==> config.mk <==
export PLATFORM = asap7
export DESIGN_NAME = sram_port_arbiter
export DESIGN_NICKNAME = d
export VERILOG_FILES = /design/src/rtl/arm_mem_pkg.sv /design/src/rtl/rr_arbiter2.sv /design/src/rtl/sram_port_arbiter.sv
export SDC_FILE = /design/constraint.sdc
export NUM_CORES = 1
export LEC_CHECK = 0
export BUFFER_PORTS_ARGS = -buffer_cell BUFx3_ASAP7_75t_R
export CORE_UTILIZATION = 42
export CORNER = WC
export CTS_CLUSTER_SIZE = 10
export DETAILED_ROUTE_END_ITERATION = 6
export GPL_ROUTABILITY_DRIVEN = 0
export HOLD_SLACK_MARGIN = 2.0
export PLACE_DENSITY = 0.77
export SYNTH_ARGS = -nofsm -noshare
export SYNTH_HDL_FRONTEND = slang
export SYNTH_SLANG_ARGS = --single-unit
==> constraint.sdc <==
# times in ps, capacitances in fF
create_clock -name clk -period 440 [get_ports clk]
set_input_delay 66 -clock clk [delete_from_list [all_inputs] [get_ports clk]]
set_output_delay 66 -clock clk [all_outputs]
set_load 1 [all_outputs]
==> src/rtl/arm_mem_pkg.sv <==
// Shared encodings and address defaults for the SRAM port arbiter.
// Holds the FSM state type, grant codes and the saturating counter helper.
package arm_mem_pkg;

    typedef enum logic [1:0] {
        ST_IDLE   = 2'd0,
        ST_BUSY_D = 2'd1,
        ST_BUSY_I = 2'd2
    } arb_state_t;

    localparam logic [1:0] GRANT_NONE = 2'b00;
    localparam logic [1:0] GRANT_D    = 2'b01;
    localparam logic [1:0] GRANT_I    = 2'b10;

    localparam logic [31:0] D_BASE_DEFAULT = 32'd1024;
    localparam logic [31:0] I_BASE_DEFAULT = 32'd0;
    localparam logic [15:0] CONFLICT_MAX   = 16'hFFFF;

    function automatic logic [15:0] sat_inc16(input logic [15:0] value, input logic [15:0] limit);
        return (value >= limit) ? value : value + 16'd1;
    endfunction

endpackage

==> src/rtl/rr_arbiter2.sv <==
// Two-requester round-robin arbiter with a last-served pointer and one-hot grant.
// Requester 0 is the data port and requester 1 the fetch port.
module rr_arbiter2 (
    input  logic       clk,
    input  logic       rst,
    input  logic [1:0] req,
    input  logic       accept,
    output logic [1:0] gnt,
    output logic       contended
);

    // 1 while requester 1 was served last; reset value lets requester 0 win first.
    logic last_hi;

    always_comb begin
        gnt = 2'b00;
        if (req == 2'b11)
            gnt = last_hi ? 2'b01 : 2'b10;
        else if (req[0])
            gnt = 2'b01;
        else if (req[1])
            gnt = 2'b10;
    end

    assign contended = &req;

    always_ff @(posedge clk or negedge rst) begin
        if (!rst)
            last_hi <= 1'b1;
        else if (accept && (gnt != 2'b00))
            last_hi <= gnt[1];
    end

endmodule

==> src/rtl/sram_port_arbiter.sv <==
// Shares one SRAM controller between a data port and a read-only fetch port.
// state     | meaning
// ST_IDLE   | nothing in flight; arbitrate pending requests, enables low
// ST_BUSY_D | data port owns the controller until m_ready
// ST_BUSY_I | fetch port owns the controller until m_ready
module sram_port_arbiter
    import arm_mem_pkg::*;
#(
    parameter logic [31:0] D_BASE       = D_BASE_DEFAULT,
    parameter logic [31:0] I_BASE       = I_BASE_DEFAULT,
    parameter logic [15:0] CONFLICT_SAT = CONFLICT_MAX
) (
    input  logic        clk,
    input  logic        rst,
    input  logic        d_rd_en,
    input  logic        d_wr_en,
    input  logic [31:0] d_addr,
    input  logic [31:0] d_wdata,
    output logic        d_ready,
    output logic [31:0] d_rdata,
    input  logic        i_rd_en,
    input  logic [31:0] i_addr,
    output logic        i_ready,
    output logic [31:0] i_rdata,
    output logic        m_rd_en,
    output logic        m_wr_en,
    output logic [31:0] m_address,
    output logic [31:0] m_write_data,
    input  logic        m_ready,
    input  logic [31:0] m_read_data,
    output logic [1:0]  grant,
    output logic [15:0] conflict_cnt
);

    arb_state_t  state;
    arb_state_t  state_next;
    logic [1:0]  rr_gnt;
    logic        rr_contended;
    logic        d_req;
    logic        d_wr_q;
    logic        d_rd_done;
    logic        i_rd_done;
    logic [31:0] d_rdata_q;
    logic [31:0] i_rdata_q;

    assign d_req = d_rd_en | d_wr_en;

    rr_arbiter2 u_rr (
        .clk       (clk),
        .rst       (rst),
        .req       ({i_rd_en, d_req}),
        .accept    (state == ST_IDLE),
        .gnt       (rr_gnt),
        .contended (rr_contended)
    );

    always_ff @(posedge clk or negedge rst) begin
        if (!rst)
            state <= ST_IDLE;
        else
            state <= state_next;
    end

    always_comb begin
        state_next = state;
        unique case (state)
            ST_IDLE: begin
                if (rr_gnt[0])
                    state_next = ST_BUSY_D;
                else if (rr_gnt[1])
                    state_next = ST_BUSY_I;
            end
            ST_BUSY_D, ST_BUSY_I: begin
                if (m_ready)
                    state_next = ST_IDLE;
            end
            default: state_next = ST_IDLE;
        endcase
    end

    // If the data port lets go mid-access, d_wr_q keeps the access type alive until m_ready.
    always_comb begin
        m_rd_en      = 1'b0;
        m_wr_en      = 1'b0;
        m_address    = 32'd0;
        m_write_data = 32'd0;
        case (state)
            ST_BUSY_D: begin
                m_wr_en      = d_req ? d_wr_en : d_wr_q;
                m_rd_en      = d_req ? (d_rd_en & ~d_wr_en) : ~d_wr_q;
                m_address    = d_addr - D_BASE;
                m_write_data = d_wdata;
            end
            ST_BUSY_I: begin
                m_rd_en   = 1'b1;
                m_address = i_addr - I_BASE;
            end
            default: ;
        endcase
    end

    assign d_rd_done = (state == ST_BUSY_D) & m_ready & d_rd_en & ~d_wr_en;
    assign i_rd_done = (state == ST_BUSY_I) & m_ready & i_rd_en;
    assign d_ready   = ~d_req | ((state == ST_BUSY_D) & m_ready);
    assign i_ready   = ~i_rd_en | ((state == ST_BUSY_I) & m_ready);
    assign d_rdata   = d_rd_done ? m_read_data : d_rdata_q;
    assign i_rdata   = i_rd_done ? m_read_data : i_rdata_q;

    always_ff @(posedge clk or negedge rst) begin
        if (!rst) begin
            grant        <= GRANT_NONE;
            conflict_cnt <= 16'd0;
            d_rdata_q    <= 32'd0;
            i_rdata_q    <= 32'd0;
            d_wr_q       <= 1'b0;
        end else begin
            case (state_next)
                ST_BUSY_D: grant <= GRANT_D;
                ST_BUSY_I: grant <= GRANT_I;
                default:   grant <= GRANT_NONE;
            endcase
            if ((state == ST_IDLE) && rr_contended)
                conflict_cnt <= sat_inc16(conflict_cnt, CONFLICT_SAT);
            if (d_rd_done)
                d_rdata_q <= m_read_data;
            if (i_rd_done)
                i_rdata_q <= m_read_data;
            if (d_req)
                d_wr_q <= d_wr_en;
        end
    end

endmodule

# Yosys cells after proc, flatten, opt, wreduce, memory -nomap -nowiden
# Index checks and enable logic that the tools add are counted.
# Widths: inputs -> output; s select.
[word_totals]
register_bits = 86
latchBits = 0
ram_bits = 0
rom_bits = 0
in_bits = 134
out_inout_bits = 150
n_memories = 0
[classes]
add_sub_neg = 2
n_mul = 0
n_div = 0
magnitude_cmp = 1
eq_ne = 5
shift = 0
n_mux = 17
n_bitwise = 14
n_reduce_logical = 7
[ops]
columns = ["op", "count"]
rows = [
  ["$mux 32", 3],
  ["$pmux 32 s2", 1],
  ["$sub 32x11->32 const B", 1],
  ["$add 16x1->16 const B", 1],
  ["$ge 16x16->1 const B", 1],
  ["$mux 2", 7],
  ["$pmux 2 s2", 2],
  ["$and 1x1->1", 6],
  ["$eq 2x2->1 const B", 3],
  ["$not 1->1", 5],
  ["$eq 2x1->1 const B", 2],
  ["$reduce_and 2->1", 2],
  ["$mux 1", 3],
  ["$or 1x1->1", 3],
  ["$logic_and 1x1->1", 2],
  ["$logic_not 2->1", 1],
  ["$pmux 1 s2", 1],
  ["$reduce_bool 2->1", 1],
  ["$reduce_or 2->1", 1],
]

# Longest topological paths before layout
# Gate-level depths: netlist of run 1.
[depth]
ltp_word = 8
ltp_mapped = 7
ltp_nobuf = 5

# Cells and area by module
# A second synthesis of run 1 with hierarchy kept.
[unflattened]
cells_unflattened = 451
hier_area_um2 = 67.535
[by_module_without_submodules]
columns = ["mod", "n_inst", "cells_each", "area_each_um2", "seq_area_each_um2"]
rows = [
  ["sram_port_arbiter", 1, 442, 66.470, 31.464],
  ["rr_arbiter2", 1, 9, 1.064, 0.379],
]

# Worst setup path before layout of run 1
# No wires, ideal clock.
[synth_path]
path_kind = "register to output"
start = "register grant[0] (netlist name)"
end = "output port d_rdata[10]"
arrival_time_ps = 427.2
required_time_ps = 374.0
path_slack_ps = -53.2
path_stages_with_launch = 8
cell_sequence = "DFFASRHQNx1 INVx1 NAND2x1 OR4x1 BUFx2 BUFx2 NAND2x1 OA21x2"
[synth_rtl]
columns = ["element", "line", "source"]
rows = [
  ["to (decl)", "sram_port_arbiter.sv:20", "output logic [31:0] d_rdata,"],
]

==> results of run 1 <==
## critical path: cells and delay by family (launching register included)
kind / cells / cell delay [ps]
AND/OR/NAND/NOR: 2 / 93
buffers and inverters: 5 / 151
AO/OA/AOI/OAI: 1 / 36
flip-flops: 1 / 99
## where the power goes
group / internal [µW] / leakage [µW] / switching, µW
Combinational: 464 / 1.19 / 280
Sequential: 291 / 0.221 / 42.5
Clock: 46.9 / 0.0291 / 62.9
## layer usage
metal / track usage (%) / wire length, µm / vias to the layer above
M7: 0 / 0 / -
M6: 0 / 0 / 0
M5: 4.42 / 147 / 0
M4: 5.08 / 300 / 170
M3: 25.2 / 1090 / 597
M2: 24.1 / 682 / 3571
M1: - / - / 2440
## metrics by stage
step / total power, µW / setup WS (ps) / setup TNS (ps)
4_1_cts: 1150 / -103 / -9623
6_report: 1190 / -104 / -8454
5_1_grt: 1230 / -122 / -10555
3_5_place_dp: 935 / -54.9 / -586
3_3_place_gp: 928 / -51.3 / -522
2_1_floorplan: 643 / -11.7 / -97.2
## synthesized netlist by cell type, drive strengths merged
master     number  area share, %
DFFASRHQN      84             48
NAND2          71            9.3
OA21           66             10
AND3           32            4.2
AO22           31            6.1
BUF            29            3.2
XNOR2          28            6.8
INV            26            1.7
OR3            20            2.6
OR4            16            2.5
OAI21           8            1.4
AND2            6           0.78
OR5             6            1.1
OR2             5           0.70
AO21            4           0.52
NOR2            4           0.52
OA211           4           0.70
AND4            1           0.15
AO221           1           0.22
TIEHI           1          0.065
## layout make-up
type	count	area share, %
clock inverters	4	0.343
tie cells	84	3.20
repair buffers	434	34.8
clock buffers	12	1.17
flip-flops and latches	84	27.7
well taps	92	2.33
multi-input cells	303	29.4
inverters	26	1.05
## how the worst max path moves through the flow
| stage | to | startpoint | slack (ps) |
|---|---|---|---|
| 2_1_floorplan | conflict_cnt[8] | conflict_cnt[7] | -12 |
| 3_3_place_gp | m_address[27] | d_addr[11] | -51 |
| 3_5_place_dp | m_address[27] | d_addr[11] | -55 |
| 4_1_cts | i_rdata[20] | grant[0] | -103 |
| 5_1_grt | d_rdata[3] | grant[0] | -122 |
| 6_report | i_rdata[4] | grant[0] | -104 |
## what timing repair did
item                                    CTS  global route
hold endpoints to repair                 59             4
cloned                                   17             1
setup buffers                            28            10
pin swaps                                21            25
hold buffers                             22             4
gates resized for setup                 104            54
endpoints found under the setup margin  132           147
## cell usage in the layout, fill, tap and decap left out, types with 4 or more instances in the layout
| cell | instances |
|---|---|
| BUFx4 | 10 |
| TIEHIx1 | 84 |
| AND2x2 | 4 |
| BUFx12f | 12 |
| AND3x1 | 32 |
| AO21x1 | 4 |
| BUFx2 | 106 |
| NAND2x1 | 50 |
| NAND2x2 | 21 |
| BUFx3 | 291 |
| XNOR2x2 | 25 |
| AO22x2 | 31 |
| OR5x1 | 5 |
| OA211x2 | 4 |
| DFFASRHQNx1 | 84 |
| OR4x1 | 12 |
| OR4x2 | 4 |
| OA21x2 | 66 |
| OR3x1 | 20 |
| INVx1 | 24 |
| OAI21x1 | 8 |
| BUFx6f | 22 |
## cells by family (layout without fill, tap and decap cells)
group                  count (synthesis)  after routing  synth area share, %
AO/OA/AOI/OAI                        114            114                 19.0
XOR/XNOR                              28             28                 6.77
other                                  1             84               0.0653
flip-flops                            84             84                 47.5
buffers and inverters                 55            476                 4.87
AND/OR/NAND/NOR                      161            161                 21.8
## state kept, by name (all words and copies together), names as in the netlist
signal        count
grant             2
u_rr.last_hi      1
conflict_cnt     16
d_rdata_q        32
d_wr_q            1
i_rdata_q        32
==> results by group, run 1 <==
Outcome
  • Status: finished with violations
  • Failing checks: setup timing

Worst setup path
  • Type of the worst setup path: reg2out
  • FF-to-FF setup slack: 4 ps
  • Worst setup EP type: output port
  • WP data required: 374 ps
  • CP Launch Type: flip-flop
  • Crit-path max FO: 7
  • Data arrival, critical path: 478 ps
  • RR Startpoint: conflict_cnt[2]
  • Highest-delay cell along the critical path: DFFASRHQNx1
  • R2R cell count: 5
  • Most used cell, CP: BUFx3
  • Reg2Reg Capture Point: conflict_cnt[9]
  • Sequence of cells on the critical path: INVx2 -> BUFx3 -> OR4x2 -> BUFx6f -> BUFx12f -> NAND2x1 -> OA21x2 -> BUFx3
  • Critical Path Max Stage Delay: 99 ps

Placement
  • DP Area: 102 µm²
  • I/O Buffers: 283
  • Dpl hpwl: 1590 µm
  • Placed insts: 947

Min path
  • Worst Hold Class: in2async

Detailed routing
  • Routed WL: 2220 µm
  • WL/cell: 2.14 µm
  • DR vias/cell: 6.52
  • First DRT Iteration DRCs: 129
  • Via count: 6778
  • Number of remaining DRC errors: 0
  • Initial DRT Pass Iterations: 4
  • Detail Route Antenna Nets: 0

STA
  • Period utilization: 124%
  • Worst Clk Skew: 5.52 ps
  • Min Hold Slack: 5.69 ps
  • Fin. Hold Viols: 0
  • Worst Slack Setup Final: -104 ps
  • Slew Viols, Final: 0
  • Tmin final: 544 ps
  • Final setup violation count: 131
  • Slew headroom: 48.8%
  • Maximum clock rate: 1840 MHz
  • RSZ-0062 raised after global routing: yes
  • Measured slew at the worst slew-check pin: 164 ps

Floorplanning
  • IO Pins: 284
  • Core area: 156 µm²
  • Die area: 214 µm²
  • Standard-cell row count: 46
  • Height of the die: 14.6 µm
  • Starting Density: 42.9%
  • Die width: 14.6 µm

Run
  • Max-cap violation count: 0

Pwr
  • VDD IR max: 3.27 mV
  • Pwr dens: 10300 nW/µm²
  • Leak pwr: 1.44 µW

Yosys
  • Mapped Cells: 443
  • Yosys warns: 1
  • Register bit total from synthesis: 84
  • Average cell area after synthesis: 0.151 µm²
  • Seq/Total Area, Yosys: 47.5%
  • Synth cell types: 26
  • Synth Cell Area: 67.0 µm²

Layout
  • Final std cells w/o fill: 1039
  • Layout cell share with drive strength beyond 1: 65.0%
  • Final Core Density: 73.5%
  • Post-route cell area: 115 µm²
  • Layout area overhead: 71.6%
  • Multi-input gate area: 33.8 µm²
  • Final #Nets: 1076
  • Seq. cell area: 31.8 µm²
  • # diodes: 0
  • Number of fill cells in the layout: 692

Clock network
  • CTS Sinks: 84
  • Clock buffer depth: 2
  • Worst skew pair latency: 94 ps
  • Num CTS Buffers: 9
  • Root Driver: BUFx4
  • Clock-pin slew on the worst setup and hold paths: 40 ps
  • CTS tree: built
  • H-tree depth: 3

Global routing
  • Vias in the first global route: 6552
  • Overall Global Routing Usage: 12.0%
  • Grt total ovfl: 0
  • Pin count of the biggest net entering global routing: 34
  • Global-route wire length before repair: 3300 µm
Power figures use the tool's default switching activity.
==> run 2, diff against run 1 <==
Settings changed: CORE_MARGIN set to 1.2.
==> run 2 against run 1 <==
The run still ends with setup timing unresolved. Via count grew 3.0%. Sequential share of layout area shrank 0.70 points. Total power grew 1.9%. Final cell count grew 1.1%. Non-clock buffer count grew 11. Global-route usage shrank 0.52 points. Largest power group unchanged. Setup slack lost 5.0 ps. Register-to-register slack gained 3 ps. Count of clock-buffer cells in the layout is the same.
==> results by group, run 2 (synthesis gave the netlist of run 1 again) <==
Min path
  • Hold EP: d_rdata_q[31]
  • Hold Crit Start: m_read_data[31]
  • Hold Path Stages: 2
  • Worst Hold Class: in2reg

STA
  • Period utilization: 125% (+1.1 points)
  • Tmin final: 549 ps (+4.98 ps)
  • RSZ-0062 raised after global routing: yes
  • Min Hold Slack: 7.51 ps (+1.82 ps)
  • Worst Slack Setup Final: -109 ps (-4.98 ps)
  • Slew Viols, Final: 0 (unchanged)
  • Final setup violation count: 115 (-12%)
  • Slew headroom: 44.9% (-3.8 points)
  • TNS Setup: -8502 ps (-48.2 ps)
  • Fin. Hold Viols: 0 (unchanged)
  • Maximum clock rate: 1820 MHz (-0.91%)
  • Measured slew at the worst slew-check pin: 176 ps (+12.3 ps)
  • Worst Clk Skew: 5.93 ps (+0.411 ps)

Clock network
  • H-tree depth: 3 (unchanged)
  • Root Driver: BUFx4
  • Num CTS Buffers: 9 (unchanged)
  • CTS tree: built
  • Worst skew pair latency: 92 ps (about the same)
  • Clock buffer depth: 2 (unchanged)
  • Clock-pin slew on the worst setup and hold paths: 38 ps (-2 ps)
  • CTS Sinks: 84 (unchanged)

Placement
  • I/O Buffers: 283 (unchanged)
  • Dpl hpwl: 1590 µm (+0.16%)
  • Pre-CTS setup slack: -55.2 ps (-0.240 ps)

Outcome
  • Status: finished with violations
  • Failing checks: setup timing

Layout
  • # diodes: 0 (unchanged)
  • Largest regs: d_rdata_q: 32 flops, i_rdata_q: 32 flops, conflict_cnt: 16 flops
  • Final Core Density: 75.4% (+1.9 points)
  • Final #Nets: 1087 (+1.0%)
  • Number of fill cells in the layout: 719 (+3.9%)
  • Layout cell share with drive strength beyond 1: 66.3% (+1.2 points)
  • Commonest cells after routing, fill and taps aside: BUFx3, BUFx2, DFFASRHQNx1, TIEHIx1, OA21x2
  • Layout area overhead: 76.0%
  • Most common cell after layout, fill and taps aside: BUFx3

Pwr
  • Leak pwr: 1.53 µW (+6.1%)
  • Pwr dens: 10300 nW/µm² (-0.68%)
  • VDD IR max: 3.06 mV (-6.6%)

Worst setup path
  • Reg2Reg Capture Point: conflict_cnt[9]
  • Crit-path max FO: 7 (unchanged)
  • Data arrival, critical path: 483 ps (+5 ps)
  • Worst setup EP type: output port
  • FF-to-FF setup slack: 8 ps (+3 ps)
  • Most used cell, CP: NAND2x1
  • CP Launch Type: flip-flop
  • R2R cell count: 5 (unchanged)
  • RR Startpoint: conflict_cnt[3]
  • Critical Path Max Stage Delay: 105 ps (+6 ps)
  • Type of the worst setup path: reg2out
  • Sequence of cells on the critical path: INVx2 -> NAND2x1 -> OR4x2 -> BUFx6f -> BUFx12f -> NAND2x1 -> OA21x2 -> BUFx3
  • WP data required: 374 ps (about the same)
  • Highest-delay cell along the critical path: DFFASRHQNx1

Run
  • Max-cap violation count: 0 (unchanged)

Detailed routing
  • Via count: 6980 (+3.0%)
  • WL/cell: 2.23 µm (+4.3%)
  • DR vias/cell: 6.65 (+1.9%)
  • First DRT Iteration DRCs: 179 (+39%)
  • Number of remaining DRC errors: 0 (unchanged)
  • Detail Route Antenna Nets: 0 (unchanged)
  • Initial DRT Pass Iterations: 3 (-1)
  • Routed WL: 2340 µm (+5.4%)

Global routing
  • Grt total ovfl: 0 (unchanged)
  • Pin count of the biggest net entering global routing: 37 (+8.8%)
  • Vias in the first global route: 6222 (-5.0%)
  • Global-route wire length before repair: 3340 µm (+1.1%)
  • Overall Global Routing Usage: 11.5% (-0.52 points)

Floorplanning
  • Standard-cell row count: 46 (unchanged)
  • IO Pins: 284 (unchanged)
  • Core area: 156 µm² (unchanged)
  • Die width: 15.0 µm (+2.7%)
  • Height of the die: 15.0 µm (+2.7%)
  • Starting Density: 42.9% (unchanged)
  • Die area: 226 µm² (+5.5%)
-- run 2: area by class of cell --
class | count | area (µm²) | share of cell area [%]
tie | 84 | 3.67 | 3.12
tap | 92 | 2.68 | 2.28
multi-input combinational | 303 | 34.2 | 29.0
timing repair buffer | 445 | 42.5 | 36.1
clock inverter | 4 | 0.394 | 0.334
sequential | 84 | 31.8 | 27.0
clock buffer | 12 | 1.34 | 1.14
inverter | 26 | 1.21 | 1.03
-- run 2: critical path: cells and delay by family, from the launching register on --
kind,cells,cell delay (ps)
compound gates,1,39
buf+inv,4,125
flops,1,105
simple gates,3,118
-- run 2: per-stage QoR --
step                      total power (µW)  cell area [µm²]  instances
after floorplan                        643             71.0        526
after CTS                             1120              111        998
after global placement                 914              100        924
after detailed placement               919              100        924
after global routing                  1250              118       1050
final                                 1210              118       1050
-- run 2: repair_timing --
item / CTS / global route
setup buffers: 21 / 41
hold endpoints to repair: 61 / 10
hold buffers: 20 / 8
gates cloned: 17 / 9
pin swaps: 49 / 29
resized for setup: 128 / 77
setup endpoints to repair: 135 / 141
-- run 2: routing by layer --
layer	vias to the layer above	wire length (µm)	GRT usage (%)	part of all wire, %
M1	2463	-	-	-
M2	3715	771	24.5	33
M3	647	1120	23.0	48
M4	155	308	4.61	13
M5	0	140	4.23	6.0
M6	0	0	0	0
M7	-	0	0	0
-- run 2: power by group --
group	leakage, µW	switching [µW]	internal (µW)	total (µW)
clock	0.0291	63.0	46.9	110
combinational	1.28	286	476	763
sequential	0.221	46.5	291	338
-- run 2: worst max path at each step --
| stage | start | to | slack [ps] | cells after the start |
|---|---|---|---|---|
| 2_1_floorplan | conflict_cnt[7] | conflict_cnt[8] | -12 | 6 |
| 3_3_place_gp | d_addr[11] | m_address[30] | -53 | 7 |
| 5_1_grt | grant[0] | d_rdata[21] | -127 | 8 |
| 4_1_cts | grant[0] | d_rdata[8] | -104 | 7 |
| 3_5_place_dp | d_addr[11] | m_address[30] | -55 | 7 |
| 6_report | grant[0] | d_rdata[21] | -109 | 8 |
==> run 3, diff against run 2 <==
==> constraint.sdc (replaced) <==
# times in ps, capacitances in fF
create_clock -name clk -period 440 [get_ports clk]
set_input_delay 110 -clock clk [delete_from_list [all_inputs] [get_ports clk]]
set_output_delay 110 -clock clk [all_outputs]
set_load 1 [all_outputs]
==> run 3 against run 2 <==
The run still ends with setup timing unresolved. Routed wire length grew 2.8%. First-iteration DRC count shrank 27%. Register-to-register slack worse by 13 ps. Sequential share of layout area down 0.83 points. Design area increased by 3.2%. Flip-flop and latch count unchanged. Die area unchanged. Global-route usage up 0.73 points. Final cell count grew 1.9%. Clock skew decreased by 0.12 ps. Via count rose by 0.63%. Setup slack got worse by 37 ps. Highest routed layer is now M6.
==> results by group, run 3 (synthesis gave the netlist of run 1 again) <==
Pwr
  • VDD IR max: 3.26 mV (+6.6%)
  • Part of the power in the clock network: 8.7% (-0.4 points)
  • Final Power: 1300 µW (+6.9%)
  • Sequential fraction of design power: 26.9% (-1.0 points)
  • Switching part of the total: 32.4% (-0.25 points)
  • Switching power total: 420 µW (+6.1%)
  • Logic gate share of total power: 64.5% (+1.5 points)
  • Pwr dens: 10600 nW/µm² (+3.6%)
  • P_int: 874 µW (+7.3%)
  • Leak pwr: 1.57 µW (+2.7%)

Detailed routing
  • DR vias/cell: 6.56 (-1.3%)
  • Initial DRT Pass Iterations: 4 (+1)
  • Detail Route Antenna Nets: 0 (unchanged)
  • Via count: 7024 (+0.63%)
  • Routed WL: 2410 µm (+2.8%)
  • WL/cell: 2.25 µm (+0.90%)
  • Number of remaining DRC errors: 0 (unchanged)
  • First DRT Iteration DRCs: 131 (-27%)

Clock network
  • Num CTS Buffers: 9 (unchanged)
  • Post-CTS Hold Fix Bufs: 0 (-100%)
  • H-tree depth: 3 (unchanged)
  • CTS tree: built
  • Worst skew pair latency: 94 ps (about the same)
  • Clock-pin slew on the worst setup and hold paths: 37 ps (-2 ps)
  • Clock buffer depth: 2 (unchanged)
  • CTS Sinks: 84 (unchanged)
  • Root Driver: BUFx4

STA
  • Worst Slack Setup Final: -146 ps (-37.0 ps)
  • Slew headroom: 55.5% (+11 points)
  • Maximum clock rate: 1710 MHz (-6.3%)
  • Slew Viols, Final: 0 (unchanged)
  • Worst Clk Skew: 5.81 ps (-0.124 ps)
  • Tmin final: 586 ps (+37.0 ps)
  • Fin. Hold Viols: 0 (unchanged)
  • RSZ-0062 raised after global routing: yes
  • Final setup violation count: 135 (+17%)
  • Period utilization: 133% (+8.4 points)
  • Measured slew at the worst slew-check pin: 142 ps (-33.8 ps)

Worst setup path
  • WP data required: 330 ps (-44 ps)
  • R2R cell count: 10 (+5)
  • RR Startpoint: grant[0]
  • Reg2Reg Capture Point: d_rdata_q[25]
  • Type of the worst setup path: reg2out
  • CP Launch Type: flip-flop
  • Worst setup EP type: output port
  • Data arrival, critical path: 476 ps (-7 ps)
  • FF-to-FF setup slack: -5 ps (-13 ps)
  • Crit-path max FO: 5 (-2)

Layout
  • # diodes: 0 (unchanged)
  • Post-route cell area: 122 µm² (+3.2%)
  • Layout area overhead: 81.6%
  • Layout cell share with drive strength beyond 1: 69.5% (+3.2 points)
  • Commonest cells after routing, fill and taps aside: BUFx3, BUFx2, DFFASRHQNx1, TIEHIx1, OA21x2
  • Final #Nets: 1108 (+1.9%)
  • Final std cells w/o fill: 1070 (+1.9%)
  • Most common cell after layout, fill and taps aside: BUFx3
  • Largest regs: d_rdata_q: 32 flops, i_rdata_q: 32 flops, conflict_cnt: 16 flops

Outcome
  • Failing checks: setup timing
  • Status: finished with violations

Floorplanning
  • Die area: 226 µm² (unchanged)
  • Core area: 156 µm² (unchanged)
  • Starting Density: 42.9% (unchanged)
  • IO Pins: 284 (unchanged)
  • Height of the die: 15.0 µm (unchanged)
  • Standard-cell row count: 46 (unchanged)
  • Die width: 15.0 µm (unchanged)

Min path
  • Worst Hold Class: in2async

Placement
  • I/O Buffers: 283 (unchanged)
  • DP Area: 111 µm² (+10%)
  • Placed insts: 1012 (+9.5%)
  • Dpl hpwl: 1790 µm (+13%)

Global routing
  • Overall Global Routing Usage: 12.2% (+0.73 points)
  • Global-route wire length before repair: 3510 µm (+5.1%)
  • Pin count of the biggest net entering global routing: 30 (-19%)
  • Vias in the first global route: 6711 (+7.9%)
  • Grt total ovfl: 0 (unchanged)

Run
  • Max-cap violation count: 0 (unchanged)
-- run 3: cell count changes in the layout (fill, tap and decap cells not counted), moves of 2 or more --
cell / before / now
OR4x2: 4 / 2
AO22x1: 0 / 4
OR4x1: 12 / 14
INVx4: 2 / 0
BUFx2: 104 / 119
BUFx4f: 0 / 5
BUFx10: 0 / 2
AO22x2: 31 / 27
NAND2x1: 42 / 14
AND3x1: 32 / 30
NAND2x2: 29 / 57
AND3x4: 0 / 2
-- run 3: layer usage --
layer	global-route usage (%)	wire, µm	vias up
M2	24.4	725	3631
M7	0	0	-
M1	-	-	2506
M3	23.5	1110	669
M6	0	1	0
M4	6.55	363	216
M5	5.98	206	2
-- run 3: area by class of cell --
class | count | area, µm²
Timing Repair Buffer | 466 | 44.5
Multi-Input combinational cell | 303 | 36.0
Fill cell | 684 | 34.6
Sequential cell | 84 | 31.8
Tie cell | 84 | 3.67
Tap cell | 92 | 2.68
Clock buffer | 13 | 1.57
Inverter | 26 | 1.22
Clock inverter | 2 | 0.190
-- run 3: per-stage QoR --
step / hold slack (ps) / setup TNS (ps) / setup slack, ps / util [%]
global placement: 86.3 / -5529 / -139 / 70.7
floorplan: 67.2 / -2447 / -87.6 / -
detailed placement: 87.1 / -5843 / -140 / 70.7
global route: 20.0 / -18301 / -164 / 77.8
finish: 24.4 / -15998 / -146 / 77.8
CTS: 26.2 / -15073 / -141 / 75.6
-- run 3: worst max-delay path, cell delays in order, from the launching register on --
cell and delay [ps]:
DFFASRHQNx1 99, INVx2 20, BUFx3 30, BUFx3 27, BUFx6f 31, AND2x4 37
OA211x2 57, AO221x1 49, BUFx3 30
-- run 3: power groups by stage --
stage | clock (µW) | sequential, µW | combinational (µW)
finish | 112 | 348 | 835
global route | 119 | 352 | 868
CTS | 113 | 348 | 778
detailed placement | 0 | 353 | 695
global placement | 0 | 350 | 686
floorplan | 0 | 352 | 344
-- run 3: timing repair --
item / CTS / global route
gates cloned: 13 / 2
setup buffers: 17 / 16
pin swaps: 27 / 46
endpoints found under the setup margin: 134 / 143
resized for setup: 100 / 61
-- run 3: worst max path at each step --
stage	endpoint	startpoint	depth (start not counted)	slack (ps)
floorplan	m_address[31]	d_addr[11]	5	-88
global placement	m_address[30]	d_addr[11]	7	-139
detailed placement	m_address[30]	d_addr[11]	7	-140
CTS	i_rdata[20]	grant[0]	8	-141
global route	m_address[19]	grant[0]	8	-164
finish	m_address[19]	grant[0]	8	-146
